`src/rtl/regfile_dump_pkg.sv`:
```
// Shared types and helpers for the register-file dump reader.
package regfile_dump_pkg;

  typedef enum logic [2:0] {
    IDLE,
    LOAD,
    HDR,
    B0,
    B1,
    B2,
    B3,
    DONE
  } dump_state_e;

  localparam logic [2:0]  HDR_TAG_DEFAULT = 3'b101;
  localparam int unsigned BYTES_PER_REG   = 4;

  function automatic logic [7:0] hdr_byte(input logic [2:0] tag, input logic [4:0] idx);
    return {tag, idx};
  endfunction

endpackage

```
`src/rtl/regfile_dump_reader_serializer.sv`:
```
// Holds the captured register value and presents its bytes LSB first.
module word_byte_serializer
  import regfile_dump_pkg::*;
(
  input  logic        clk,
  input  logic        reset,
  input  logic        load,
  input  logic [31:0] word,
  input  logic [1:0]  sel,
  input  logic        valid,
  input  logic        ready,
  output logic [7:0]  data,
  output logic        last
);

  logic [31:0] shadow;

  always_ff @(posedge clk or posedge reset) begin
    if (reset) begin
      shadow <= '0;
    end else if (load) begin
      shadow <= word;
    end
  end

  always_comb begin
    data = '0;
    case (sel)
      2'd0: data = shadow[7:0];
      2'd1: data = shadow[15:8];
      2'd2: data = shadow[23:16];
      2'd3: data = shadow[31:24];
      default: data = '0;
    endcase
    last = valid && ready && (sel == 2'(BYTES_PER_REG - 1));
  end

endmodule

```
`src/rtl/regfile_dump_reader.sv`:
```
// Walks a register range through one read port and streams each value
// as an optional header byte followed by four data bytes.
module regfile_dump_reader
  import regfile_dump_pkg::*;
#(
  parameter int unsigned FIRST_REG = 0,
  parameter int unsigned LAST_REG  = 31,
  parameter int unsigned HEADER_EN = 1,
  parameter logic [2:0]  HDR_TAG   = HDR_TAG_DEFAULT
) (
  input  logic        clk,
  input  logic        reset,
  input  logic        start,
  input  logic        abort,
  output logic        busy,
  output logic        done,
  output logic [4:0]  rf_addr,
  input  logic [31:0] rf_data,
  output logic [7:0]  tx_data,
  output logic        tx_valid,
  input  logic        tx_ready
);

  if (!(FIRST_REG <= LAST_REG && LAST_REG <= 31 && HEADER_EN <= 1)) begin : g_param_check
    $fatal(1, "regfile_dump_reader: illegal FIRST_REG/LAST_REG/HEADER_EN");
  end

  localparam logic [4:0] FIRST_IDX = 5'(FIRST_REG);
  localparam logic [4:0] LAST_IDX  = 5'(LAST_REG);

  dump_state_e state_q, state_d;
  logic [4:0]  idx;
  logic [1:0]  sel;
  logic        byte_phase;
  logic        fire;
  logic [7:0]  ser_data;
  logic        ser_last;

  // idx doubles as the registered read address, so rf_data is settled in LOAD
  assign rf_addr = idx;

  always_comb begin
    sel        = 2'd0;
    byte_phase = 1'b0;
    case (state_q)
      B0: begin sel = 2'd0; byte_phase = 1'b1; end
      B1: begin sel = 2'd1; byte_phase = 1'b1; end
      B2: begin sel = 2'd2; byte_phase = 1'b1; end
      B3: begin sel = 2'd3; byte_phase = 1'b1; end
      default: ;
    endcase
  end

  word_byte_serializer u_ser (
    .clk   (clk),
    .reset (reset),
    .load  (state_q == LOAD),
    .word  (rf_data),
    .sel   (sel),
    .valid (byte_phase),
    .ready (tx_ready),
    .data  (ser_data),
    .last  (ser_last)
  );

  always_comb begin
    tx_valid = byte_phase || (state_q == HDR);
    tx_data  = '0;
    if (state_q == HDR) begin
      tx_data = hdr_byte(HDR_TAG, idx);
    end else if (byte_phase) begin
      tx_data = ser_data;
    end
    busy = tx_valid || (state_q == LOAD);
    done = (state_q == DONE);
    fire = tx_valid && tx_ready;
  end

  always_comb begin
    state_d = state_q;
    case (state_q)
      IDLE: if (start) state_d = LOAD;
      LOAD: state_d = (HEADER_EN != 0) ? HDR : B0;
      HDR:  if (fire) state_d = B0;
      B0:   if (fire) state_d = B1;
      B1:   if (fire) state_d = B2;
      B2:   if (fire) state_d = B3;
      B3:   if (ser_last) state_d = (idx == LAST_IDX) ? DONE : LOAD;
      DONE: state_d = IDLE;
      default: state_d = IDLE;
    endcase
    // abort wins over start and over a same-cycle handshake
    if (abort) state_d = IDLE;
  end

  always_ff @(posedge clk or posedge reset) begin
    if (reset) begin
      state_q <= IDLE;
    end else begin
      state_q <= state_d;
    end
  end

  always_ff @(posedge clk or posedge reset) begin
    if (reset) begin
      idx <= FIRST_IDX;
    end else if (!abort) begin
      if (state_q == IDLE && start) begin
        idx <= FIRST_IDX;
      end else if (ser_last && idx != LAST_IDX) begin
        idx <= idx + 5'd1;
      end
    end
  end

endmodule

```
`config.mk`:
```
export PLATFORM = asap7
export DESIGN_NAME = regfile_dump_reader
export DESIGN_NICKNAME = d
export VERILOG_FILES = /design/src/rtl/regfile_dump_pkg.sv /design/src/rtl/regfile_dump_reader_serializer.sv /design/src/rtl/regfile_dump_reader.sv
export SDC_FILE = /design/constraint.sdc
export NUM_CORES = 1
export LEC_CHECK = 0
export BUFFER_PORTS_ARGS = -buffer_cell BUFx4_ASAP7_75t_R
export CAP_MARGIN = 20
export CORE_ASPECT_RATIO = 1.75
export CORE_MARGIN = 1.2
export CORE_UTILIZATION = 50
export CORNER = BC
export DETAILED_ROUTE_END_ITERATION = 10
export GPL_TIMING_DRIVEN = 0
export PLACE_DENSITY = 0.78
export SLEW_MARGIN = 25
export SYNTH_ARGS = -nofsm -noshare
export SYNTH_HDL_FRONTEND = slang
export SYNTH_SLANG_ARGS = --single-unit
```
`constraint.sdc`:
```
# times in ps, capacitances in fF
create_clock -name clk -period 180 [get_ports clk]
set_clock_uncertainty 20 [all_clocks]
set_input_delay 0 -clock clk [delete_from_list [all_inputs] [get_ports clk]]
set_output_delay 0 -clock clk [all_outputs]
set_load 1 [all_outputs]
```
# --- Word-level counts from Yosys, hierarchy flattened ---
# Index checks and enable logic that the tools add are counted.
totals:
  input_bits: 37
  elab_cells: 52
  ff_bits: 40
op_classes:
  n_addsub: 1
  n_eq_ne: 18
  mux: 16
  reduce_logical: 13
  bitwise_logic: 1
ops:
  columns: ["operator", "n"]
  rows:
  - ["8-bit one-hot mux with 4 select lines", 1]
  - ["3-bit two-way mux", 8]
  - ["3-bit one-hot mux with 8 select lines", 1]
  - ["3-bit != test, second input constant", 6]
  - ["8-bit two-way mux", 2]
  - ["3-bit equality test, second input constant", 4]
  - ["5-bit two-way mux", 2]
  - ["3-bit by 2-bit equality test with 1-bit output, second input constant", 2]
  - ["2-bit one-hot mux with 3 select lines", 1]
  - ["6-bit AND reduction", 1]
  - ["5-bit by 1-bit adder with 5-bit output, second input constant", 1]
  - ["5-bit equality test, second input constant", 1]
  - ["1-bit logical AND", 5]
  - ["5-bit != test, second input constant", 1]
  - ["2-bit equality test, second input constant", 2]
  - ["4-bit OR reduction", 1]
  - ["3-bit by 1-bit equality test with 1-bit output, second input constant", 1]
  - ["3-bit logical NOT", 1]
  - ["2-bit by 1-bit equality test with 1-bit output, second input constant", 1]
  - ["2-bit logical NOT", 1]
  - ["1-bit logical OR", 2]
  - ["2-bit AND reduction", 1]
  - ["2-bit nonzero test", 1]
  - ["1-bit two-way mux", 1]
  - ["1-bit NOT", 1]

# --- Depth between registers and ports, before layout ---
# Gate-level depths: netlist of run 1.
depth:
  ltp_word: 8
  depth_mapped: 7

# --- By module ---
# Synthesis of run 1 repeated with hierarchy kept, for this count alone.
unflattened:
  hier_cells: 249
  hier_area_um2: 34.307
modules_own_cells:
  columns: ["mod", "seq_area_each_um2", "instances", "area_per_inst_um2", "cells_per_inst"]
  rows:
  - ["word_byte_serializer", 12.131, 1, 24.247, 168]
  - ["regfile_dump_reader", 3.033, 1, 10.060, 81]

# --- Worst setup path after synthesis of run 1 ---
# No wires, ideal clock.
synth_timing:
  path_kind: "reg2reg"
  start: "register idx[3] (netlist: rf_addr[3])"
  end: "register idx[1] (netlist: rf_addr[1])"
  n_path_buf: 0
  arrival_ps: 154.9
  stages_incl_launch_ff: 5
  required_ps: 145.4
  path_slack_ps: -9.6
  synth_period_minus_slack_ps: 189.6
  path_cell_list: "DFFASRHQNx1 > OR5x1 > AND5x2 > AND4x2 > AO21x2"
synth_via:
  elab_chain_len: 4
synth_rtl:
  columns: ["item", "line_no", "text"]
  rows:
  - ["from (decl)", "regfile_dump_reader.sv:32", "logic [4:0] idx;"]
  - ["from (signal assigned)", "regfile_dump_reader.sv:111", "idx <= idx + 5'd1;"]
  - ["5-bit != test", "regfile_dump_reader.sv:110", "end else if (ser_last && idx != LAST_IDX) begin"]
  - ["1-bit logical AND", "regfile_dump_reader.sv:110", null]
  - ["2-bit nonzero test (no source line)", null, null]
  - ["2-bit AND reduction (no source line)", null, null]
# Every way passes these cells.
# A chain may end at the register's enable or synchronous reset.

# --- Worst setup path in the final report of run 1 ---
layout_timing:
  start: "register state_q[0]"
  end: "output tx_data[4]"
layout_via:
  elab_chain_len: 6
  elab_cells_between_ends: 15
  cone_classes: "eq/ne: 8; mux: 5; reduce/logical: 2"
layout_rtl:
  columns: ["item", "line_no", "text"]
  rows:
  - ["from (decl)", "regfile_dump_reader.sv:31", "dump_state_e state_q, state_d;"]
  - ["from (signal assigned)", "regfile_dump_reader.sv:100", "state_q <= state_d;"]
  - ["3-bit equality test", "regfile_dump_reader.sv:45", "case (state_q)"]
  - ["2-bit one-hot mux with 3 select lines", "regfile_dump_reader.sv:45", null]
  - ["2-bit equality test (tied with other cells)", "regfile_dump_reader_serializer.sv:28", "case (sel)"]
  - ["8-bit one-hot mux with 4 select lines", "regfile_dump_reader_serializer.sv:28", null]
  - ["8-bit two-way mux", "regfile_dump_reader.sv:71", "end else if (byte_phase) begin"]
  - ["8-bit two-way mux *", "regfile_dump_reader.sv:69", "if (state_q == HDR) begin"]
  - ["to (decl)", "regfile_dump_reader.sv:19", "output logic [7:0] tx_data,"]
# Mark *: on every way between the ends. The rest lies on a longest branch, timed or not.

==> impl_metrics.ini, run 1 <==
[pwr]
power.share.clock_pct = 13.5
p_comb_share_pct = 46.3
p_leak_nw = 41.51
p_int_uw = 988.1
power.switching_uw = 569.9
power_frac_seq_pct = 40.1
switching_share_pct = 36.58
fin_total_pwr_mw = 1.558
peakVddDrop_mv = 9.099
cellPowerDensity_nw_per_um2 = 24850

[critical_path]
critPathSlowestCell = DFFASRHQNx1
rr_endpoint = u_ser.shadow[4]
r2r_start = state_q[0]
crit_arrival_ps = 209
crit_required_ps = 160
slowest_delay_ps = 48
critPathKind = register to primary output
path_buf_inv = 3
cp_top_family = compound AO/OA/AOI/OAI gates
critical_path.cell_chain = BUFx6f, INVx6, AND2x4, AO32x1, AO221x1, BUFx4f
path_max_fanout = 7
worstRegToRegCells = 7
startpoint_type = register
regToRegSetupSlack_ps = -37
cp-end-kind = primary output

[placed_design]
dpl-instance-area_um2 = 43.64
port_buffers = 51
finalWeightedCongestion = 0.5164
pre_cts_slack_ps = -24.67
dp_hpwl_um = 584.1
dp_cells = 405

[final_layout]
postLayoutCellArea_um2 = 62.69
antenna_cells = 0
final_cells = 602
mostFrequentLayoutCell = BUFx2
nets = 560
area_delta_synth_final_pct = 88.02
final_cell_mix = BUFx2 (160), BUFx4 (41), DFFASRHQNx1 (40), TIEHIx1 (40), OA21x2 (34)
nFillCells = 75
drive_gt1_share_pct = 67.75
final_util_pct = 97.57

[synth]
synth-main-ff-cell = DFFASRHQNx1
synth-seq-cells = 40
synthCells = 235
ys_warn_count = 1
seq_area_frac_synth_pct = 45.47
async_reset_ff_share_pct = 100.0
yosysUniqueCellTypes = 29
netlist_area_um2 = 33.34
synth.avg_cell_area_um2 = 0.1419

[floorplanning]
row_count = 39
die_w_um = 8.573
die_h_um = 13.20
start_util_pct = 51.89
core_um2 = 64.25
die_area_um2 = 113.2
io_pins = 53

[clock_tree]
htreeDepth = 2
cts_buffers = 5
clock_sink_count = 40
cts.clk_slew.worst_paths_ps = 32
cts_buffer_depth = 2
cts_root_buf = BUFx2
cts_tree = built
clock_latency_ps = 43

[global_routing]
grt_pass1_wl_um = 1655
gr-total-overflow = 0
track_usage_pct = 11.67
grt_max_degree = 18
grt_pass1_vias = 3286

[run_status]
status = finished with violations
violations = setup timing

[hold_path]
holdCritStartpoint = rf_data[5]
min_path_cells = 6
min_to = u_ser.shadow[5]
hold_path.class = input port to register

[job]
drv_cap = 0

[timing]
slew_headroom_pct = 87.30
finalHoldViolations = 0
period_share_pct = 127.4
tightest_slew_ps = 40.64
drv_slew = 0
min_period_ps = 229.3
fmax_mhz = 4360
layout_setup_ws_ps = -49.34
rsz0062_at_grt = yes
setup_violations = 51

[drt]
drc = 0
wl_per_cell_um = 2.555
drtIter0Drc = 109
viasPerCell = 6.804
vias = 4096
wl_um = 1538
first_pass_iters = 4
drtAntennaViolNets = 0
## per-stage QoR
stage / setup TNS [ps] / hold slack, ps
3_5_place_dp: -598.5 / -6.229
6_report: -1642 / 1.548
4_1_cts: -1145 / -21.16
5_1_grt: -1768 / -0.03369
2_1_floorplan: -66.99 / -15.84
3_3_place_gp: -555.6 / -6.368
## synth_stat cells (3+ instances only)
library cell  count  area share, %
BUFx2            10            2.2
OR4x1             7            2.1
OR2x2             3           0.79
DFFASRHQNx1      40             45
OR3x1            16            4.2
OA21x2           34             10
OA211x2           3            1.0
AO221x1           4            1.7
INVx2             3           0.52
OAI21x1           7            2.4
AND2x2            5            1.3
AOI21x1           5            1.7
NAND2x1          40             10
BUFx4f            3            1.0
AO21x1            7            1.8
AND3x1            7            1.8
AO32x1            5            1.7
NOR2x1            6            1.6
INVx1            16            2.1
## per-layer routing
layer / up-vias / wire length (µm) / global-route usage [%] / share of wire (%)
M7: - / 0 / 0 / 0
M3: 562 / 837 / 27.72 / 54
M2: 2090 / 371 / 20.05 / 24
M1: 1344 / - / - / -
M6: 0 / 0 / 0 / 0
M4: 98 / 218 / 3.895 / 14
M5: 2 / 109 / 4.501 / 7.1
## logic make-up after synthesis
| kind of cell | after synthesis | share of synthesized area, % |
|---|---|---|
| DFF | 40 | 45.47 |
| and+or+nand+nor | 92 | 25.84 |
| AOI/OAI and AO/OA | 66 | 21.29 |
| other | 1 | 0.1312 |
| buffers and inverters | 36 | 7.258 |
## cell type report
cell class	instances	area [µm²]	share of cell area, %
repair buffers	243	21.20	33.81
flip-flops and latches	40	15.16	24.19
inverters	19	0.9769	1.558
tie cells	40	1.750	2.791
well taps	78	2.274	3.628
clock buffers	6	0.5978	0.9535
multi-input cells	158	18.01	28.72
clock inverters	2	0.1604	0.2558
plain buffers	16	2.566	4.093
## power by group through the flow
stage          Combinational, mW  Clock, mW  Sequential (mW)
2_1_floorplan              0.385          0            0.573
3_3_place_gp               0.458          0            0.591
3_5_place_dp               0.467          0            0.590
4_1_cts                    0.616      0.202            0.609
5_1_grt                    0.734      0.216            0.625
6_report                   0.722      0.211            0.626
## worst max path at each step
stage	start	end	slack [ps]	cells after the start
floorplan	rf_addr[0]	rf_addr[2]	-3	5
global placement	state_q[1]	tx_data[0]	-24	6
detailed placement	state_q[1]	tx_data[3]	-25	6
CTS	state_q[1]	tx_data[3]	-41	6
global route	state_q[0]	tx_data[4]	-52	6
finish	state_q[0]	tx_data[4]	-49	6
## sequential cells by signal (all words and copies together) (netlist names)
| name | count |
|---|---|
| rf_addr | 5 |
| state_q | 3 |
| u_ser.shadow | 32 |
## tightest hold or removal path: stages
cell and delay, ps:
BUFx2 10, BUFx2 12, BUFx2 12, BUFx4 17, BUFx2 13, OA21x2 17
## timing repair
action,in CTS,in global routing
setup endpoints to repair,51,50
gates cloned,4,1
hold endpoints to repair,80,22
hold buffers,101,49
setup buffers,19,18
pin swaps,16,12
resized for setup,81,16
Power figures use the tool's default switching activity.
==> inputs of run 2 (changes only) <==
- HOLD_SLACK_MARGIN: default -> 10.0
==> impl_metrics.ini, run 2 <==
[synth]
synth_area_leaders = DFFASRHQNx1 (45%), NAND2x1 (10%), OA21x2 (10%), OR3x1 (4.2%), OAI21x1 (2.4%)
ys_warn_count = 1
yosysUniqueCellTypes = 29
seq_area_frac_synth_pct = 45.47
synth.avg_cell_area_um2 = 0.1419
netlist_area_um2 = 33.34
synth-main-ff-cell = DFFASRHQNx1
synthCells = 235
async_reset_ff_share_pct = 100.0
yosys-top-cells-count = DFFASRHQNx1 (40), NAND2x1 (40), OA21x2 (34)
synth-seq-cells = 40
synth.top_cell.area_share_pct = 45.47
synth_top_cell_by_area = DFFASRHQNx1

[floorplanning]
start_util_pct = 51.89
die_h_um = 13.20
die_w_um = 8.573
row_count = 39
io_pins = 53

[placed_design]
pre_cts_slack_ps = -24.67
finalWeightedCongestion = 0.5164
port_buffers = 51
dp_hpwl_um = 584.1
dp_cells = 405

[global_routing]
grt_max_degree = 18

[clock_tree]
cts_buffers = 5
cts_root_buf = BUFx2
htreeDepth = 2
cts_buffer_depth = 2
clock_sink_count = 40

[timing]
crit_endpoint = tx_data[3]
worst-ep-kind = output port

[run_status]
status = aborted with a tool error
error = [ERROR DPL-0038] Utilization greater than 100%, impossible to legalize
lastStage = global routing
-- run 2: cell counts after synthesis --
Identical to the previous run, type by type.
-- run 2: cells by family after synthesis --
| kind of cell | synth area share (%) |
|---|---|
| AND/OR/NAND/NOR | 25.84 |
| other | 0.1312 |
| AO/OA/AOI/OAI | 21.29 |
| flip-flops | 45.47 |
| buffers and inverters | 7.258 |
-- run 2: stage by stage --
| step | util (%) | area, µm² |
|---|---|---|
| 4_1_cts | 88.95 | 57.15 |
| 3_3_place_gp | 67.37 | 43.29 |
| 2_1_floorplan | - | 35.81 |
| 3_5_place_dp | 67.91 | 43.64 |
-- run 2: timing repair --
| item | CTS |
|---|---|
| pin swaps | 16 |
| endpoints found under the setup margin | 51 |
| hold endpoints to repair | 80 |
| resized for setup | 81 |
| setup buffers | 19 |
| hold buffers | 102 |
| cloned | 4 |
==> inputs of run 3 (changes only) <==
- CORE_ASPECT_RATIO: 1.75 -> default
- CORE_UTILIZATION: 50 -> 40
- HOLD_SLACK_MARGIN: 10.0 -> default
- PLACE_DENSITY: 0.78 -> default
- PLACE_DENSITY_LB_ADDON: default -> 0.15
- clock period: 180 -> 234 ps (I/O delays scaled with it)
==> impl_metrics.ini, run 3 (synthesis results as in run 1) <==
[drt]
drtAntennaViolNets = 0
first_pass_iters = 4
viasPerCell = 5.847
drtIter0Drc = 111
vias = 3204
drc = 0
wl_per_cell_um = 1.633
wl_um = 895

[pwr]
switching_share_pct = 32.12
cellPowerDensity_nw_per_um2 = 19760
peakVddDrop_mv = 5.674
power.share.clock_pct = 13.6
power.switching_uw = 344.5
p_comb_share_pct = 45.3
p_leak_nw = 30.47
power_frac_seq_pct = 41.1
p_int_uw = 728.0

[floorplanning]
die_area_um2 = 132.9
start_util_pct = 41.25
die_w_um = 11.53
die_h_um = 11.53
row_count = 33
io_pins = 53
core_um2 = 80.83

[critical_path]
cp_top_family = flip-flops
critPathSlowestCell = DFFASRHQNx1
r2r_start = state_q[2]
startpoint_type = register
path_max_fanout = 10
slowest_delay_ps = 53
critPathKind = register to primary output
crit_arrival_ps = 208
crit_required_ps = 214
path_buf_inv = 3
cp-end-kind = primary output
crit_path_start = state_q[1]
regToRegSetupSlack_ps = 21
critical_path.cell_chain = INVx2, BUFx6f, AND3x2, AO32x1, AO221x1, BUFx4

[clock_tree]
htreeDepth = 2
cts_buffer_depth = 2
clock_sink_count = 40
cts_tree = built
cts_buffers = 5
clock_latency_ps = 40
cts_root_buf = BUFx2
cts.clk_slew.worst_paths_ps = 29

[global_routing]
gr-total-overflow = 0
track_usage_pct = 7.820
grt_pass1_wl_um = 1367
grt_max_degree = 18
grt_pass1_vias = 2939

[final_layout]
area_delta_synth_final_pct = 62.79
nFillCells = 440
nets = 518
drive_gt1_share_pct = 57.68
ff_latch_area_um2 = 15.16
largest_reg_flops = 32
final_util_pct = 67.15
multi_input_area_um2 = 15.73
regMostFlops = u_ser.shadow
mostFrequentLayoutCell = BUFx2
antenna_cells = 0
final_cell_mix = BUFx2 (159), BUFx4 (51), NAND2x1 (40), DFFASRHQNx1 (40), TIEHIx1 (40)

[timing]
min_period_ps = 228.4
tightest_slew_ps = 43.95
period_share_pct = 97.60
slew_headroom_pct = 86.27
setup_violations = 0
finalSetupTns_ps = 0
layout_setup_ws_ps = 5.623
fmax_mhz = 4379
drv_slew = 0
rsz0062_at_grt = no
finalHoldViolations = 0

[job]
drv_cap = 0

[run_status]
status = completed

[hold_path]
hold_path.class = input port to register
holdCritStartpoint = tx_ready

[placed_design]
port_buffers = 51
pre_cts_slack_ps = 20.57
finalWeightedCongestion = 0.5679
dp_hpwl_um = 575.6
## run 3: routing by layer
| metal | track usage [%] | routed length, µm |
|---|---|---|
| M2 | 17.58 | 327 |
| M3 | 16.17 | 471 |
| M4 | 1.726 | 60 |
| M5 | 2.548 | 35 |
| M6 | 0 | 0 |
| M7 | 0 | 0 |
## run 3: final timing paths
kind / to / depth (start not counted)
max: tx_data[0] / 6
max reg2reg: u_ser.shadow[10] / 8
min in group asynchronous: u_ser.shadow[22] / 7
max in group asynchronous: u_ser.shadow[14] / 7
min reg2reg: rf_addr[4] / 1
min: state_q[2] / 6
## run 3: through the flow
step,cells,power (mW),hold WS [ps],cell area (µm²)
after floorplan,274,0.7166,-15.84,35.05
after global placement,391,0.7851,-6.071,42.18
after detailed placement,393,0.7907,-5.925,42.59
after CTS,504,1.045,-42.14,50.94
after global routing,548,1.107,0.6328,54.28
final,548,1.073,0.8865,54.28
## run 3: area by class of cell
cell class	instances	area share, %
sequential	40	27.93
clock inverter	1	0.1612
tie	40	3.223
inverter	19	1.719
clock buffer	7	1.128
tap	66	3.546
timing repair buffer	200	30.11
buffer	17	3.196
multi-input combinational	158	28.98
## run 3: power by group through the flow
stage          Sequential [mW]  Combinational [mW]  Clock, mW
2_1_floorplan            0.436               0.281          0
3_3_place_gp             0.448               0.337          0
3_5_place_dp             0.448               0.343          0
4_1_cts                  0.440               0.458      0.148
5_1_grt                  0.446               0.508      0.153
6_report                 0.440               0.486      0.146
## run 3: repair_timing
action	CTS	global route
setup buffers	1	0
pin swaps	0	0
resized for setup	5	7
hold buffers	102	44
setup endpoints to repair	7	6
hold endpoints to repair	80	40
## run 3: tightest hold or removal path, cell delays in order
cell and delay, ps:
BUFx2 10, BUFx4 19, AO21x1 13, AO21x1 14
AOI21x1 6, BUFx2 13
==> inputs of run 4 (changes only) <==
- PLACE_DENSITY_LB_ADDON: 0.15 -> 0.3
==> impl_metrics.ini, run 4 (synthesis results as in run 1) <==
[timing]
fin_hold_ws_ps = -1.194
min_period_ps = 228.3
period_share_pct = 97.55
tightest_slew_ps = 44.13
drv_slew = 0
fmax_mhz = 4381
finalHoldViolations = 1
layout_setup_ws_ps = 5.726
finalSetupTns_ps = 0
setup_violations = 0
slew_headroom_pct = 86.21
rsz0062_at_grt = no

[final_layout]
drive_gt1_share_pct = 57.68
area_delta_synth_final_pct = 62.84
final_cells = 548
regMostFlops = u_ser.shadow
nets = 518
largest_reg_flops = 32
antenna_cells = 0
final_cell_mix = BUFx2 (158), BUFx4 (51), NAND2x1 (40), DFFASRHQNx1 (40), TIEHIx1 (40)
mostFrequentLayoutCell = BUFx2
nFillCells = 444

[run_status]
violations = hold timing
status = finished with violations

[drt]
drtAntennaViolNets = 0
first_pass_iters = 4
wl_m3_um = 470
vias = 3246
viasPerCell = 5.923
m2_length_um = 312
wl_m4_um = 65
maxUsedRoutingLayer = M5
drc = 0
wl_um = 884
drtIter0Drc = 90
wl_per_cell_um = 1.613

[critical_path]
r2r_start = state_q[2]
crit_arrival_ps = 208
cp-end-kind = primary output
crit_required_ps = 214
critPathSlowestCell = DFFASRHQNx1
path_max_fanout = 10
rr_endpoint = u_ser.shadow[24]
critical_path.cell_chain = INVx2, BUFx6f, AND3x2, AO32x1, AO221x1, BUFx4
worstRegToRegCells = 8
regToRegSetupSlack_ps = 19
slowest_delay_ps = 52
critPathKind = register to primary output
startpoint_type = register

[placed_design]
pre_cts_slack_ps = 20.90
dp_cells = 393
port_buffers = 51
finalWeightedCongestion = 0.5886
dp_hpwl_um = 556.4

[global_routing]
grt_pass1_vias = 2862
grt_max_degree = 16
track_usage_pct = 7.583
grt_pass1_wl_um = 1325
gr-total-overflow = 0

[hold_path]
min_path_cells = 6
min_to = state_q[2]
hold_path.class = input port to register
holdCritStartpoint = tx_ready

[floorplanning]
io_pins = 53
die_area_um2 = 132.9
start_util_pct = 41.25
die_h_um = 11.53
die_w_um = 11.53
core_um2 = 80.83
row_count = 33

[pwr]
peakVddDrop_mv = 5.830
p_leak_nw = 30.54
cellPowerDensity_nw_per_um2 = 19950
fin_total_pwr_mw = 1.083

[clock_tree]
htreeDepth = 2
cts_buffers = 5
cts_root_buf = BUFx2
cts_buffer_depth = 2
clock_latency_ps = 40
clock_sink_count = 40
cts_tree = built
cts.clk_slew.worst_paths_ps = 29

[job]
drv_cap = 0
[run 4: routing by layer]
metal	vias to the layer above	GRT usage (%)
M3	206	15.69
M1	1260	-
M4	36	1.964
M2	1744	16.66
M5	0	2.579
M7	-	0
M6	0	0
[run 4: final cells by class]
class / instances / area (µm²) / area share (%)
clock buffer: 6 / 0.5978 / 1.101
sequential: 40 / 15.16 / 27.93
clock inverter: 2 / 0.1604 / 0.2954
multi-input combinational: 158 / 15.73 / 28.97
buffer: 17 / 1.764 / 3.249
tie: 40 / 1.750 / 3.222
timing repair buffer: 200 / 16.29 / 29.99
tap: 66 / 1.925 / 3.545
inverter: 19 / 0.9185 / 1.692
[run 4: power breakdown]
group	internal (mW)	leakage [nW]	switching, mW
sequential	0.364	4.74	0.0752
combinational	0.307	25.2	0.182
clock	0.0633	0.560	0.0909
[run 4: timing repair]
action,in CTS,in global routing
gates resized for setup,5,6
setup endpoints to repair,7,6
hold endpoints to repair,79,65
hold buffers,103,43
setup buffers,1,0
[run 4: through the flow]
step / instance area, µm² / util [%]
floorplan: 35.05 / -
global placement: 42.18 / 52.18
detailed placement: 42.53 / 52.62
CTS: 51.02 / 63.11
global route: 54.30 / 67.17
finish: 54.30 / 67.17
[run 4: how the worst max path moves through the flow]
stage	end	slack [ps]	cells past startpoint	from
2_1_floorplan	rf_addr[1]	44	4	rf_addr[3]
6_report	tx_data[4]	6	6	state_q[1]
5_1_grt	tx_data[4]	0.2	6	state_q[1]
4_1_cts	tx_data[6]	0.2	7	state_q[0]
3_3_place_gp	tx_data[3]	21	6	state_q[1]
3_5_place_dp	tx_data[3]	21	6	state_q[1]
[run 4: worst max-delay path: cells and delay by family (launching register included)]
kind	cells	cell delay, ps
AO/OA/AOI/OAI	2	39
AND/OR/NAND/NOR	1	25
buffers and inverters	3	51
flip-flops	1	52
